$ cat src/rtl/right_shift_pipe_pkg.sv
// Shared sizing helpers and the per-stage record for the log right-shift pipeline.
// Build option RIGHT_SHIFT_PIPE_ARITH_EN makes the arith flag in the record live; otherwise it is tied to zero.
package right_shift_pipe_pkg;

    localparam int MAX_WIDTH = 64;

    function automatic int clog2(input int value);
        int r;
        r = 0;
        for (int v = value - 1; v > 0; v = v >> 1) begin
            r++;
        end
        return r;
    endfunction

    // One stage per shift bit; width 2 still needs a single stage.
    function automatic int stages_of(input int width);
        return (width < 2) ? 1 : clog2(width);
    endfunction

    localparam int MAX_STAGES = clog2(MAX_WIDTH);

    // Sized for the widest supported build; narrower builds use the low bits and leave the rest zero.
    typedef struct packed {
        logic [MAX_WIDTH-1:0]  data;
        logic [MAX_STAGES-1:0] shift;
        logic                  arith;
        logic                  vld;
    } stage_rec_t;

endpackage

$ cat src/rtl/right_shift_pipe_if.sv
// Producer/consumer bundle for right_shift_pipe; slave modport is the pipeline side.
// RIGHT_SHIFT_PIPE_ARITH_EN adds the arith qualifier travelling with iBits.
interface right_shift_pipe_if
    import right_shift_pipe_pkg::*;
#(
    parameter int width = 8
);
    localparam int STAGES = stages_of(width);

    logic [width-1:0]  iBits;
    logic [STAGES-1:0] shift;
    logic              iValid;
    logic              iReady;
    logic [width-1:0]  oBits;
    logic              oValid;
    logic              oReady;
`ifdef RIGHT_SHIFT_PIPE_ARITH_EN
    logic              arith;

    modport master (
        output iBits, shift, iValid, arith, oReady,
        input  iReady, oBits, oValid
    );

    modport slave (
        input  iBits, shift, iValid, arith, oReady,
        output iReady, oBits, oValid
    );
`else
    modport master (
        output iBits, shift, iValid, oReady,
        input  iReady, oBits, oValid
    );

    modport slave (
        input  iBits, shift, iValid, oReady,
        output iReady, oBits, oValid
    );
`endif

endinterface

$ cat src/rtl/right_shift_stage.sv
// One registered stage of the log shifter: shifts by 2^k when shift bit k is set, 1 cycle.
// Loads when empty or when its content leaves this cycle; otherwise holds data and valid.
module right_shift_stage
    import right_shift_pipe_pkg::*;
#(
    parameter int width = 8,
    parameter int k     = 0
) (
    input  logic       clk,
    input  logic       rst,
    input  stage_rec_t in_rec,
    output logic       in_rdy,
    output stage_rec_t out_rec,
    input  logic       out_rdy
);
    localparam int AMT = 1 << k;

    stage_rec_t       rec_q;
    stage_rec_t       rec_d;
    logic             load;
    logic             fill;
    logic [width-1:0] cur;
    logic [width-1:0] shifted;

    always_comb begin
        load    = !rec_q.vld || out_rdy;
        cur     = in_rec.data[width-1:0];
        // Sign is still in the MSB after earlier arithmetic stages, so it is safe to re-read here.
        fill    = in_rec.arith & cur[width-1];
        shifted = cur;
        if (in_rec.shift[k]) begin
            shifted = {{AMT{fill}}, cur[width-1:AMT]};
        end
    end

    // Data only moves with a valid item, so bubbles never disturb the output word.
    always_comb begin
        rec_d = rec_q;
        if (load) begin
            rec_d.vld = in_rec.vld;
            if (in_rec.vld) begin
                rec_d.data             = '0;
                rec_d.data[width-1:0]  = shifted;
                rec_d.shift            = in_rec.shift;
                rec_d.arith            = in_rec.arith;
            end
        end
    end

    always_ff @(posedge clk) begin
        if (rst) begin
            rec_q <= '0;
        end else begin
            rec_q <= rec_d;
        end
    end

    assign in_rdy  = load;
    assign out_rec = rec_q;

endmodule

$ cat src/rtl/right_shift_pipe.sv
// Pipelined logical (optionally arithmetic via RIGHT_SHIFT_PIPE_ARITH_EN) right shifter, latency clog2(width).
// Valid/ready on both sides; stalls propagate back stage by stage and bubbles are squeezed out.
module right_shift_pipe
    import right_shift_pipe_pkg::*;
#(
    parameter int width = 8
) (
    input  logic               clk,
    input  logic               rst,
    right_shift_pipe_if.slave  bus
);
    localparam int STAGES = stages_of(width);

    if (width < 2) begin : g_width_too_small
        $error("right_shift_pipe: width must be at least 2");
    end
    if (width > MAX_WIDTH) begin : g_width_too_large
        $error("right_shift_pipe: width exceeds MAX_WIDTH of right_shift_pipe_pkg");
    end

    stage_rec_t in_rec;
    stage_rec_t out_rec   [STAGES];
    logic       stage_rdy [STAGES];

    always_comb begin
        in_rec                    = '0;
        in_rec.data[width-1:0]    = bus.iBits;
        in_rec.shift[STAGES-1:0]  = bus.shift;
        in_rec.vld                = bus.iValid;
`ifdef RIGHT_SHIFT_PIPE_ARITH_EN
        in_rec.arith              = bus.arith;
`endif
    end

    for (genvar g = 0; g < STAGES; g++) begin : g_stage
        stage_rec_t stage_in;
        logic       down_rdy;

        if (g == 0) begin : g_first
            assign stage_in = in_rec;
        end else begin : g_chain
            assign stage_in = out_rec[g-1];
        end

        if (g == STAGES - 1) begin : g_last
            assign down_rdy = bus.oReady;
        end else begin : g_mid
            assign down_rdy = stage_rdy[g+1];
        end

        right_shift_stage #(
            .width (width),
            .k     (g)
        ) u_stage (
            .clk     (clk),
            .rst     (rst),
            .in_rec  (stage_in),
            .in_rdy  (stage_rdy[g]),
            .out_rec (out_rec[g]),
            .out_rdy (down_rdy)
        );
    end

    assign bus.iReady = stage_rdy[0];
    assign bus.oBits  = out_rec[STAGES-1].data[width-1:0];
    assign bus.oValid = out_rec[STAGES-1].vld;

endmodule

$ cat src/flat_wrapper.sv
// flat-port wrapper written by rule: the top's interface ports become plain ports
module right_shift_pipe_flat import right_shift_pipe_pkg::*;
#(
    parameter int width = 8
)
  (clk, rst, bus_iBits, bus_shift, bus_iValid, bus_oReady, bus_iReady, bus_oBits, bus_oValid);
  right_shift_pipe_if #(.width(width)) bus_i ();
  input  logic clk;
  input  logic rst;
  input wire logic [$bits(bus_i.iBits)-1:0] bus_iBits;
  input wire logic [$bits(bus_i.shift)-1:0] bus_shift;
  input wire logic [$bits(bus_i.iValid)-1:0] bus_iValid;
  input wire logic [$bits(bus_i.oReady)-1:0] bus_oReady;
  output wire logic [$bits(bus_i.iReady)-1:0] bus_iReady;
  output wire logic [$bits(bus_i.oBits)-1:0] bus_oBits;
  output wire logic [$bits(bus_i.oValid)-1:0] bus_oValid;
  assign bus_i.iBits = bus_iBits;
  assign bus_i.shift = bus_shift;
  assign bus_i.iValid = bus_iValid;
  assign bus_i.oReady = bus_oReady;
  assign bus_iReady = bus_i.iReady;
  assign bus_oBits = bus_i.oBits;
  assign bus_oValid = bus_i.oValid;
  right_shift_pipe #(.width(width)) u_core (.clk(clk), .rst(rst), .bus(bus_i));
endmodule
$ cat config.mk
export PLATFORM = ihp-sg13g2
export DESIGN_NAME = right_shift_pipe_flat
export DESIGN_NICKNAME = d
export VERILOG_FILES = /design/src/rtl/right_shift_pipe_pkg.sv /design/src/rtl/right_shift_pipe_if.sv /design/src/rtl/right_shift_stage.sv /design/src/rtl/right_shift_pipe.sv /design/src/flat_wrapper.sv
export SDC_FILE = /design/constraint.sdc
export NUM_CORES = 1
export LEC_CHECK = 0
export BUFFER_PORTS_ARGS = -buffer_cell sg13g2_buf_2
export CAP_MARGIN = 15
export CORE_UTILIZATION = 54
export DETAILED_ROUTE_END_ITERATION = 12
export PLACE_DENSITY = 0.85
export SLEW_MARGIN = 5
export SYNTH_ARGS = -nofsm -noshare
export SYNTH_HDL_FRONTEND = slang
export SYNTH_HIERARCHICAL = 1
export SYNTH_SLANG_ARGS = --single-unit
$ cat constraint.sdc
create_clock -name clk -period 1.9 [get_ports clk]
set_clock_uncertainty 0.05 [all_clocks]
set_input_delay 0.285 -clock clk [delete_from_list [all_inputs] [get_ports clk]]
set_output_delay 0.285 -clock clk [all_outputs]
set_load 0.01 [all_outputs]
# == After elaboration in Yosys (flattened, before gate mapping) ==
# Index checks and enable logic that the tools add are counted.
# op_classes
n_mux,3
reduce_logical,9
# ops
op,n
$mux 8,3
$reduce_and 2->1,3
$logic_not 1->1,3
$logic_or 1x1->1,3
# word_totals
regBits,33
out_inout_bits,10
elab_cells,20
input_bits,15

# == Longest topological paths before layout ==
# Gate-level depths: netlist of the first run.
# logic_depth
depth_word,5
mapped_depth,11
depth_no_buf,8

# == Cells and area by module ==
# Netlist of the first run, hierarchy kept.
# by_module_without_submodules
mod,instances,seq_area_each_um2,cells_per_inst,area_per_inst_um2
right_shift_stage (u_core.g_stage[1].u_stage),1,783.8,139,1908.7
right_shift_stage (u_core.g_stage[0].u_stage),1,783.8,138,1903.3
right_shift_stage (u_core.g_stage[2].u_stage),1,783.8,137,1890.6
right_shift_pipe,1,0.0,1,7.3

# == Worst setup path after synthesis of the first run ==
# OpenSTA, ideal clock, no wires.
# synth_timing
path_kind,in2out
from,in bus_oReady
to,out bus_iReady
slack_ns,0.404
required_ns,1.565
arrival_ns,1.161
cell_stages,9
cell_sequence,nor2b_2 > inv_4 > buf_8 > nor2b_2 > inv_4 > buf_8 > nor2b_2 > inv_4 > buf_8
# synth_via
elab_chain_len,3
# synth_rtl
element,line_no,source
"start, declared",flat_wrapper.sv:13,input wire logic [$bits(bus_i.oReady)-1:0] bus_oReady;
$logic_or 1x1->1,right_shift_stage.sv:26,load = !rec_q.vld || out_rdy;
net u_core.g_stage[1].down_rdy,right_shift_pipe.sv:37,logic down_rdy;
$logic_or 1x1->1,right_shift_stage.sv:26,
net u_core.g_stage[0].down_rdy,right_shift_pipe.sv:37,
$logic_or 1x1->1,right_shift_stage.sv:26,
"end, declared",flat_wrapper.sv:14,output wire logic [$bits(bus_i.iReady)-1:0] bus_iReady;
# The timed path passes the listed nets, and every way through them passes these cells.

# == Worst setup path after layout of the first run ==
# layout_timing
from,reg u_core.g_stage[2].u_stage.rec_q (netlist bit u_core/g_stage[2].u_stage/out_rec[0])
to,out bus_iReady
# layout_via
elab_chain_len,4
# layout_rtl
element,line_no,source
"start, declared",right_shift_stage.sv:18,stage_rec_t rec_q;
"start signal, assigned",right_shift_stage.sv:54,rec_q <= rec_d;
$logic_not 1->1,right_shift_stage.sv:26,
$logic_or 1x1->1,right_shift_stage.sv:26,
net u_core.g_stage[1].down_rdy,right_shift_pipe.sv:37,
$logic_or 1x1->1,right_shift_stage.sv:26,
net u_core.g_stage[0].down_rdy,right_shift_pipe.sv:37,
$logic_or 1x1->1,right_shift_stage.sv:26,
# The timed path passes the listed nets, and every way through them passes these cells.

==> results of run 1 <==
[metrics by stage]
step	total power, mW	setup WS [ps]
floorplan	1.06	526
global placement	1.08	524
detailed placement	1.09	480
CTS	1.41	392
global route	1.46	271
finish	1.40	404
[how the worst min path moves through the flow]
stage / cells after the start / startpoint / endpoint
after CTS: 2 / rst / u_core/g_stage[0].u_stage/out_rec[9]
after detailed placement: 2 / u_core/g_stage[2].u_stage/out_rec[11] / u_core/g_stage[2].u_stage/out_rec[11]
final: 3 / bus_shift[1] / u_core/g_stage[0].u_stage/out_rec[3]
after global routing: 3 / bus_shift[1] / u_core/g_stage[0].u_stage/out_rec[3]
after global placement: 2 / u_core/g_stage[2].u_stage/out_rec[11] / u_core/g_stage[2].u_stage/out_rec[11]
after floorplan: 2 / u_core/g_stage[0].u_stage/out_rec[8] / u_core/g_stage[0].u_stage/out_rec[8]
[power by group through the flow]
stage	combinational [mW]	clock, mW	sequential, mW
floorplan	0.0872	0	0.974
global placement	0.106	0	0.979
detailed placement	0.108	0	0.979
CTS	0.108	0.333	0.970
global route	0.123	0.364	0.973
finish	0.110	0.320	0.970
[area by class of cell]
class	count	area [µm²]	share of cell area, %
clock buffers	9	131	3.63
inverters	9	68.9	1.92
multi-input cells	115	1250	34.9
flip-flops and latches	32	1570	43.6
tie cells	34	247	6.87
repair buffers	39	327	9.09
[layer usage]
metal   routed length, µm  track usage [%]  vias up
Metal1                  -                -      741
Metal2               2770             16.0      562
Metal3               2020             8.78       21
Metal4                 74                0        0
Metal5                  0                0        -
[worst max-delay path, cell delays in order, from the launching register on]
cell and delay, ps:
sg13g2_dfrbpq_1 190, sg13g2_nor2b_2 200, sg13g2_inv_4 80, sg13g2_nor2b_2 130
sg13g2_inv_4 60, sg13g2_nor2b_2 130, sg13g2_inv_4 70, sg13g2_buf_2 90
==> results summary, run 1 <==
The number of levels the H-tree was split into came out at 3. The number of placed instances, taps included, is 229. The sequential share of power is 69.3%. TritonCTS built the clock tree. The run finished with clean final reports.

The die is 113 µm wide. The number of nets with antenna violations after routing came out at 0. The clock-pin slew of the registers on the worst-case setup and hold paths is 40 ps.

The detailed-route DRC error count came out at 0. The number of warning messages in the yosys log came out at 7. The share of the core filled with cells in the final layout came out at 61.9%.

The count of buffers from port buffering is 24. The final-layout setup total negative slack is 0 ps. The switching power as a share of total power is 15.7%.

The finished cells cover 3590 µm². Of the cells placed in the final design, the portion with a size suffix greater than 1 is 18.5%. The count of antenna diodes in the layout came out at 0. Max-cap violations in this run came to 0. After the last flow step, the layout net total stands at 255. In this run the worst hold path is classified as in -> reg. The library cells used most frequently in the layout, excluding fill and tap cells, are sg13g2_nor3_1 (36), sg13g2_dfrbpq_1 (32), sg13g2_tiehi (32).

The library cell used most frequently in the layout, excluding fill and tap cells, is sg13g2_nor3_1. The residual overflow from global routing came out at 0. The max-slew violation count came out at 0. The startpoint identified for the worst register-to-register timing path is u_core/g_stage[2].u_stage/out_rec[0].

The critical path in this run is classified as reg -> out. The number of antenna violations at the first check in global routing came out at 0. The hold violation total from the final report was 0. Summing every instance area after synthesis gives 3240 µm². The number of cell instances on the worst register-to-register path is 8. Setup repair after global routing left no endpoint under its margin. The power share of the combinational group came out at 7.8%. The total detailed-routing wirelength is 4850 µm. The final cell count without fillers is 238.

The number of clock buffers inserted by TritonCTS came out at 9. At the pin with the least slew margin, the transition time is 170 ps. The total track usage is 5.98%. The first-pass GRT wire length came out at 8190 µm. The initial cell density of the core came out at 55.9%.

The number of buffers inserted by hold repair at cts came out at 0. The post-synthesis average cell area is 18.0 µm². The clock tree buffer depth is 2. Dividing the detail-routed wire length by the instance count gives 20.4 µm. The detailed-route vias per instance came out at 5.56. The number of instances in the synthesized netlist is 180. Across the VDD grid, the largest voltage drop is 1.91 mV. The clock latency reported for the late side of the worst-skew pair is 220 ps. The full die area is 12700 µm². The tree is rooted in a sg13g2_buf_4. Across all register-to-register paths, the minimum setup slack is 550 ps.

The net load switching power came out at 0.220 mW. The number of setup buffers added after CTS is 0. The iteration count of the initial detailed-routing pass came out at 4.

The power per cell area is 389 nW/µm². The number of global-route vias before repair came out at 1421. The I/O pin count came out at 25. The detailed placer's ending HPWL is 3770 µm.

The achievable clock frequency is 0.669 GHz. The worst path in the final design needs a cycle of 1500 ps, including I/O delays and setup. The total core area came out at 5810 µm². The routability congestion estimate is 0.496. The most critical setup path has its endpoint at bus_iReady.

The flip-flop count of the largest register after layout came out at 32. The placed instances occupy a cell area of 3460 µm². The filler cells instantiated in the layout total 298.

The worst setup path is launched from a flop. The internal portion of the total power is 1.18 mW. The relative area change from synthesis to final layout is 10.8%. The max-fanout violation count is 0.

After the first detailed-routing iteration, the DRC count stood at 171. The number of placement rows came out at 20. The worst endpoint data arrival time came out at 1160 ps.

The worst register-to-register path ends at u_core/g_stage[0].u_stage/out_rec[10]. CTS saw 32 sinks. For this design the static power due to leakage is 155 nW.

Headroom to the max-slew limit came out at 93.2%. The via total after detailed routing came out at 1324. The pin count of the biggest net entering global routing came out at 9. The count of inserted tapcells is 0. The share of total power dissipated in the clock network is 22.9%. Of the available clock period, the critical path in the final layout requires 78.7%. Setup violations remaining at the end of the flow were counted as 0. The critical path endpoint category is an output port. The die is 113 µm tall. Of all nets on the critical path, the largest fanout is 8. The worst hold-check slack is 194 ps. The number of gates resized after CTS is 0. STA puts the critical path data required time at 1560 ps.

The critical path launch point is u_core/g_stage[2].u_stage/out_rec[0].
Power figures use the tool's default switching activity.
==> inputs of run 2 (changes only) <==
PLACE_DENSITY = 0.88   (was 0.85)
clock period = 1.3 ns   (was 1.9 ns; I/O delays follow)
==> run 2 against run 1 <==
Effect of this change:
- wire length rose by 0.80%
- cell count rose by 4.2%
- via count rose by 4.3%
- non-clock buffer count rose by 10
- sequential power rose by 46%
- core utilization rose by 1.3 points
- largest power group unchanged
==> results summary, run 2 (synthesis results as in run 1) <==
The detailed placer's ending HPWL was 3910 µm (+3.9%). The power per cell area came to 556 nW/µm² (+43%). The number of violations reported at the end of detailed-routing iteration 0 is 99 (-42%). The sequential share of power came out at 69.4% (about the same). The number of antenna violations at the first check in global routing came out at 0 (unchanged). The internal power of the cells is 1.73 mW (+46%).

The number of levels the H-tree was split into is 3 (unchanged). The full die area came out at 12700 µm² (unchanged). On the critical path the largest part of the delay comes from simple AND/OR/NAND/NOR gates. The clock power share came out at 22.7% (-0.2 points). The number of cell instances on the worst register-to-register path came out at 9 (+1). The endpoint identified for the worst register-to-register timing path is u_core/g_stage[0].u_stage/out_rec[9]. The worst endpoint data arrival time came out at 950 ps (-210 ps). The count of buffers from port buffering was 24 (unchanged). The I/O pin count came out at 25 (unchanged). Setup repair after global routing left no endpoint under its margin. In this run the worst hold path is classified as in -> reg. The total track usage came out at 6.04% (+0.066 points). The flip-flop count of the largest register after layout came to 32 (unchanged).

The total core area is 5810 µm² (unchanged). The Metal3 capacity usage during global routing is 8.52% (-0.26 points). The worst relative slew slack is 92.7% (-0.48 points). The count of antenna diodes in the layout came out at 0 (unchanged).

The count of inserted tapcells came out at 0 (unchanged). The max-slew violation count came out at 0 (unchanged). The largest fanout on the critical path came out at 8 (unchanged). The pin count of the biggest net entering global routing came to 9 (unchanged). The final-layout fill cell count is 322 (+8.1%). The share of layout cells above drive strength 1 came out at 18.5% (+0.061 points).

The worst supply voltage drop on vdd is 3.39 mV (+78%). The Metal3 routed wirelength came to 1980 µm (-1.5%). The share of the core filled with cells in the final layout is 63.2% (+1.3 points). The detailed-route vias per instance is 5.57 (about the same). The number of buffers inserted by hold repair at cts was 0 (unchanged).

The combined buffer and inverter count along the critical path is 4 (unchanged). The initial cell density of the core came out at 55.9% (unchanged). The switching power as a share of total power came out at 15.5% (-0.23 points).

The setup violation total in the final timing report came out at 0 (unchanged). The global routing Metal4 resource utilization is 0.0767% (+0.077 points). The via total after detailed routing was 1381 (+4.3%).

The clock latency reported for the late side of the worst-skew pair is 220 ps (about the same). The number of global-route vias before repair is 1377 (-3.1%). The startpoint identified for the worst register-to-register timing path is u_core/g_stage[2].u_stage/out_rec[0].

The number of nets with antenna violations after routing came out at 0 (unchanged). Static timing analysis puts the maximum clock frequency at 0.838 GHz. The net load switching power came out at 0.316 mW (+44%). The global routing's busiest layer is Metal2. The delay of the slowest cell on the worst path is 190 ps (about the same). The count of placed standard cells including taps came out at 231 (+0.87%). The final routed wire length divided by cell count is 19.7 µm (-3.3%).

The routability congestion estimate is 0.506 (+2.2%). The max-fanout violation count is 0 (unchanged). The residual overflow from global routing came out at 0 (unchanged). The power share of the combinational group is 7.9% (about the same). The final worst-path cycle share is 91.8%. The detailed-route DRC error count is 0 (unchanged).

The fraction of Metal2 tracks used by global routing is 16.6% (+0.58 points). The max-capacitance violation count is 0 (unchanged). The signal on the critical path passes through nor2b_2 -> inv_4 -> nor2b_2 -> inv_4 -> nor2b_2 -> inv_4 -> buf_2.

The final cell count without fillers came out at 248 (+4.2%). The routed length on Metal2 is 2820 µm (+1.8%). The area of the multi-input gates came out at 1250 µm² (unchanged). TritonCTS built the clock tree. The critical path endpoint category is an output port. The Metal4 wire length was 92 µm (+24%).

The kind of start point of the critical path is a flop. The slack of the worst reg-to-reg path was 170 ps (-380 ps). The total clock sinks was 32 (unchanged). The clock-pin slew of the registers on the worst-case setup and hold paths came out at 30 ps (about the same). The worst setup path is of the reg -> out kind. The relative area change from synthesis to final layout came out at 13.1%. The total detailed-routing wirelength came out at 4890 µm (+0.80%).

The run finished with clean final reports. The final-layout setup total negative slack came out at 0 ps (unchanged). The first-pass GRT wire length is 8240 µm (+0.52%). The hold violation total from the final report came out at 0 (unchanged). The data required time at the worst endpoint is 1050 ps (-510 ps).

The slowest stage of the critical path belongs to the cell sg13g2_dfrbpq_2. The measured slew at the worst slew-check pin came out at 182 ps (+12.1 ps). The number of clock buffers inserted by TritonCTS is 9 (unchanged).

The die height is 113 µm (unchanged). Leaving out fill and tap cells, the most frequent cell in the layout is sg13g2_nor3_1. The worst hold path begins at rst. The footprint of the flip-flops and latches is 1570 µm² (+0.12%).

The number of instances on the worst hold path is 2 (-1). Leaving out fill and tap cells, the most frequent cells in the layout are sg13g2_nor3_1 (36), sg13g2_tiehi (32), sg13g2_dfrbpq_1 (31). The iteration count of the initial detailed-routing pass came out at 4 (unchanged).

The path with the worst hold slack has its endpoint at u_core/g_stage[0].u_stage/out_rec[8]. The x dimension of the die is 113 µm (unchanged). The number of placement rows is 20 (unchanged). The final-stage net count came to 265 (+3.9%). The clock tree buffer depth is 2 (unchanged). The minimum clock period after layout is 1190 ps. CTS placed an instance of sg13g2_buf_4 at the clock tree root. The leakage power summed over all cells came out at 146 nW (-6.3%).
[run 2: metrics by stage]
| step | power (mW) | hold slack, ps | setup slack (ps) | instance area (µm²) |
|---|---|---|---|---|
| after floorplan | 1.55 | 201 | 19.6 | 3460 |
| after global placement | 1.58 | 227 | 118 | 3480 |
| after detailed placement | 1.59 | 230 | 51.5 | 3480 |
| after CTS | 2.05 | 97.9 | 34.7 | 3620 |
| after global routing | 2.12 | 92.5 | 2.91 | 3670 |
| final | 2.04 | 102 | 107 | 3670 |
[run 2: what timing repair did]
action | 4_1_cts | 5_1_grt
endpoints found under the setup margin | 1 | 9
gates resized for setup | 0 | 2
cloned | 0 | 0
setup buffers | 2 | 6
[run 2: area by class of cell]
type / instances / area share, %
clock buffers: 9 / 3.56
flip-flops and latches: 32 / 42.8
tie cells: 34 / 6.72
inverters: 9 / 1.88
repair buffers: 49 / 10.9
multi-input cells: 115 / 34.2
[run 2: routing by layer]
layer	share of wire (%)	vias up
Metal1	-	764
Metal2	58	593
Metal3	41	24
Metal4	1.9	0
Metal5	0	-
[run 2: worst max-delay path by stage]
stage / to / startpoint / slack, ps / cells after the start
after floorplan: u_core/g_stage[0].u_stage/out_rec[14] / u_core/g_stage[2].u_stage/out_rec[0] / 20 / 11
after detailed placement: u_core/g_stage[0].u_stage/out_rec[9] / bus_oReady / 50 / 9
after global placement: u_core/g_stage[0].u_stage/out_rec[13] / bus_oReady / 120 / 10
after global routing: bus_iReady / u_core/g_stage[2].u_stage/out_rec[0] / 3 / 7
after CTS: bus_iReady / u_core/g_stage[2].u_stage/out_rec[0] / 30 / 7
final: bus_iReady / u_core/g_stage[2].u_stage/out_rec[0] / 110 / 7
[run 2: power by group through the flow]
stage	clock network, mW	logic (mW)	registers, mW
finish	0.464	0.161	1.42
CTS	0.478	0.160	1.42
detailed placement	0	0.159	1.43
global route	0.521	0.182	1.42
floorplan	0	0.127	1.42
global placement	0	0.155	1.43
==> inputs of run 3 (changes only) <==
CORE_ASPECT_RATIO = 0.6   (was not set)
==> run 3 against run 2 <==
Effect of this change:
- first-iteration DRC count is the same
- flip-flop and latch count did not move
- global-route usage hardly changed
- register-to-register slack lost 40 ps
- core utilization is 1.3 points higher
- worst setup slack improved by 15 ps
- die area grew 1.4%
- count of clock-buffer cells in the layout unchanged
- power up 0.18%
- critical endpoint unchanged
==> results summary, run 3 (synthesis results as in run 1) <==
The run finished with clean final reports. The final-stage net count is 260 (-1.9%). The kind of cell with the highest combined delay along the critical path is simple AND/OR/NAND/NOR gates.

The number of levels the H-tree was split into came out at 3 (unchanged). The net load switching power came out at 0.321 mW (+1.5%). The total track usage is 6.07% (+0.024 points). In this run the critical register-to-register path is launched from u_core/g_stage[2].u_stage/out_rec[0]. Setup repair after global routing left no endpoint under its margin. The max-fanout violation count was 0 (unchanged). The number of gates resized after CTS came out at 0 (unchanged).

The power share of the combinational group came out at 8.0% (about the same). The critical path goes through nor2b_2 -> inv_4 -> nor2b_2 -> inv_4 -> nor2b_2 -> inv_4 -> buf_2. The setup violation total in the final timing report is 0 (unchanged). The count of antenna diodes in the layout came out at 0 (unchanged). For hold timing, the worst endpoint is u_core/g_stage[2].u_stage/out_rec[14]. The global routing Metal4 resource utilization is 0% (-0.077 points). The hold violation total from the final report was 0 (unchanged). The most common library cell in the layout ignoring fill and taps is sg13g2_nor3_1. The flip-flop count of the largest register after layout came to 32 (unchanged). The number of clock buffers inserted by TritonCTS is 9 (unchanged). The routability congestion estimate came to 0.483 (-4.6%).

The final cell count without fillers is 243 (-2.0%). The measured slew at the worst slew-check pin came out at 204 ps (+22.0 ps). The max-capacitance violation count came out at 0 (unchanged).

The total chip power was 2.05 mW (+0.18%). The internal power of the cells is 1.72 mW (about the same). The worst endpoint data arrival time came out at 930 ps (-20 ps). The count of placed standard cells including taps is 230 (-0.43%).

The max-slew violation count came to 0 (unchanged). The final routed wire length divided by cell count is 20.9 µm (+5.7%). The number of violations reported at the end of detailed-routing iteration 0 came out at 99 (unchanged). The global routing's busiest layer is Metal2. The relative area change from synthesis to final layout came out at 12.1%. The Metal3 capacity usage during global routing is 9.87% (+1.3 points). The worst register-to-register path ends at u_core/g_stage[0].u_stage/out_rec[11]. The leakage power summed over all cells was 142 nW (-2.8%). The worst hold path begins at rst.

The total clock sinks came out at 32 (unchanged). The minimum clock period after layout is 1180 ps (-15.4 ps). The total core area came out at 5630 µm² (-3.0%). The number of nets with antenna violations after routing is 0 (unchanged). The detailed placer's ending HPWL came out at 3990 µm (+1.9%). The detailed-route DRC error count came out at 0 (unchanged). The initial cell density of the core is 57.6% (+1.7 points).

The power per cell area is 563 nW/µm² (+1.1%). The worst hold-check slack came to 101 ps (-0.661 ps). STA classifies the critical path startpoint as a flop. The worst setup path is of the reg -> out kind. The switching power as a share of total power came out at 15.7% (+0.20 points). The residual overflow from global routing came out at 0 (unchanged). The delay of the slowest cell on the worst path came to 180 ps (about the same). The die height came out at 95.0 µm (-16%). The iteration count of the initial detailed-routing pass is 4 (unchanged).

The number of placement rows is 15 (-25%). The number of global-route vias before repair came out at 1427 (+3.6%). The I/O pin count is 25 (unchanged). The sequential share of power is 69.3% (about the same). The fraction of Metal2 tracks used by global routing came to 14.9% (-1.7 points). The cell sitting at the root of the clock tree is a sg13g2_buf_4. The tightest min-delay check is of the in -> reg type. The number of antenna violations at the first check in global routing is 0 (unchanged).

The x dimension of the die is 135 µm (+20%). The placement-stage worst setup slack came out at 73.1 ps (+21.6 ps). The clock tree buffer depth is 2 (unchanged).

The final-layout setup total negative slack came to 0 ps (unchanged). The combined buffer and inverter count along the critical path was 4 (unchanged). The full die area is 12800 µm² (+1.4%). The worst relative slew slack came out at 91.9% (-0.88 points). The top cell types in the final layout, fill and taps aside, are sg13g2_nor3_1 (36), sg13g2_dfrbpq_1 (32), sg13g2_tiehi (32). The number of instances on the worst hold path is 2 (unchanged). The clock power share is 22.7% (about the same). The worst supply voltage drop on vdd was 3.09 mV (-8.9%).

The achievable clock frequency came out at 0.849 GHz (+1.3%). The total detailed-routing wirelength is 5070 µm (+3.6%). The count of buffers from port buffering came out at 24 (unchanged). The clock latency reported for the late side of the worst-skew pair is 210 ps (about the same). The detailed-route vias per instance is 5.62 (+0.88%). The final worst-path cycle share was 90.6% (-1.2 points). The via total after detailed routing came to 1365 (-1.2%).

The share of layout cells above drive strength 1 came out at 19.3% (+0.79 points). The clock-pin slew of the registers on the worst-case setup and hold paths is 40 ps (about the same). STA classifies the critical path endpoint as an output port. The post-layout worst setup margin came out at 122 ps (+15.4 ps).

The largest fanout on the critical path was 8 (unchanged). The number of cell instances on the worst register-to-register path came out at 9 (unchanged). The pin count of the biggest net entering global routing was 9 (unchanged). TritonCTS built the clock tree.

The slowest stage of the critical path belongs to the cell sg13g2_dfrbpq_1. The first-pass GRT wire length is 8630 µm (+4.8%). The data required time at the worst endpoint is 1050 ps (about the same). The number of buffers inserted by hold repair at cts was 0 (unchanged).

The count of inserted tapcells is 0 (unchanged). The slack of the worst reg-to-reg path is 130 ps (-40 ps).
-- run 3: routing by layer --
layer	vias up	wire [µm]
Metal5	-	6
Metal4	2	148
Metal3	34	2220
Metal2	576	2690
Metal1	753	-
-- run 3: cell type report --
type / count / area [µm²]
Fill cell: 290 / 2000
Sequential cell: 32 / 1570
Multi-Input combinational cell: 115 / 1250
Timing Repair Buffer: 44 / 368
Tie cell: 34 / 247
Clock buffer: 9 / 131
Inverter: 9 / 68.9
-- run 3: stage by stage --
stage,util [%],cell area [µm²]
finish,64.5,3640
global route,64.5,3640
CTS,64.1,3610
detailed placement,61.7,3470
global placement,61.7,3470
floorplan,-,3460
-- run 3: power groups by stage --
stage / sequential (mW) / clock, mW / combinational, mW
after floorplan: 1.42 / 0 / 0.127
after global placement: 1.43 / 0 / 0.155
after detailed placement: 1.43 / 0 / 0.161
after CTS: 1.42 / 0.484 / 0.161
after global routing: 1.42 / 0.531 / 0.182
final: 1.42 / 0.464 / 0.163
-- run 3: timing repair --
action	4_1_cts	5_1_grt
hold endpoints to repair	0	0
setup buffers	1	3
endpoints found under the setup margin	1	1
-- run 3: worst max path at each step --
stage	slack [ps]	cells past startpoint	from	to
2_1_floorplan	20	11	u_core/g_stage[2].u_stage/out_rec[0]	u_core/g_stage[0].u_stage/out_rec[14]
3_3_place_gp	120	9	bus_oReady	u_core/g_stage[0].u_stage/out_rec[11]
3_5_place_dp	70	9	bus_oReady	u_core/g_stage[0].u_stage/out_rec[11]
4_1_cts	40	7	u_core/g_stage[2].u_stage/out_rec[0]	bus_iReady
5_1_grt	30	7	u_core/g_stage[2].u_stage/out_rec[0]	bus_iReady
6_report	120	7	u_core/g_stage[2].u_stage/out_rec[0]	bus_iReady
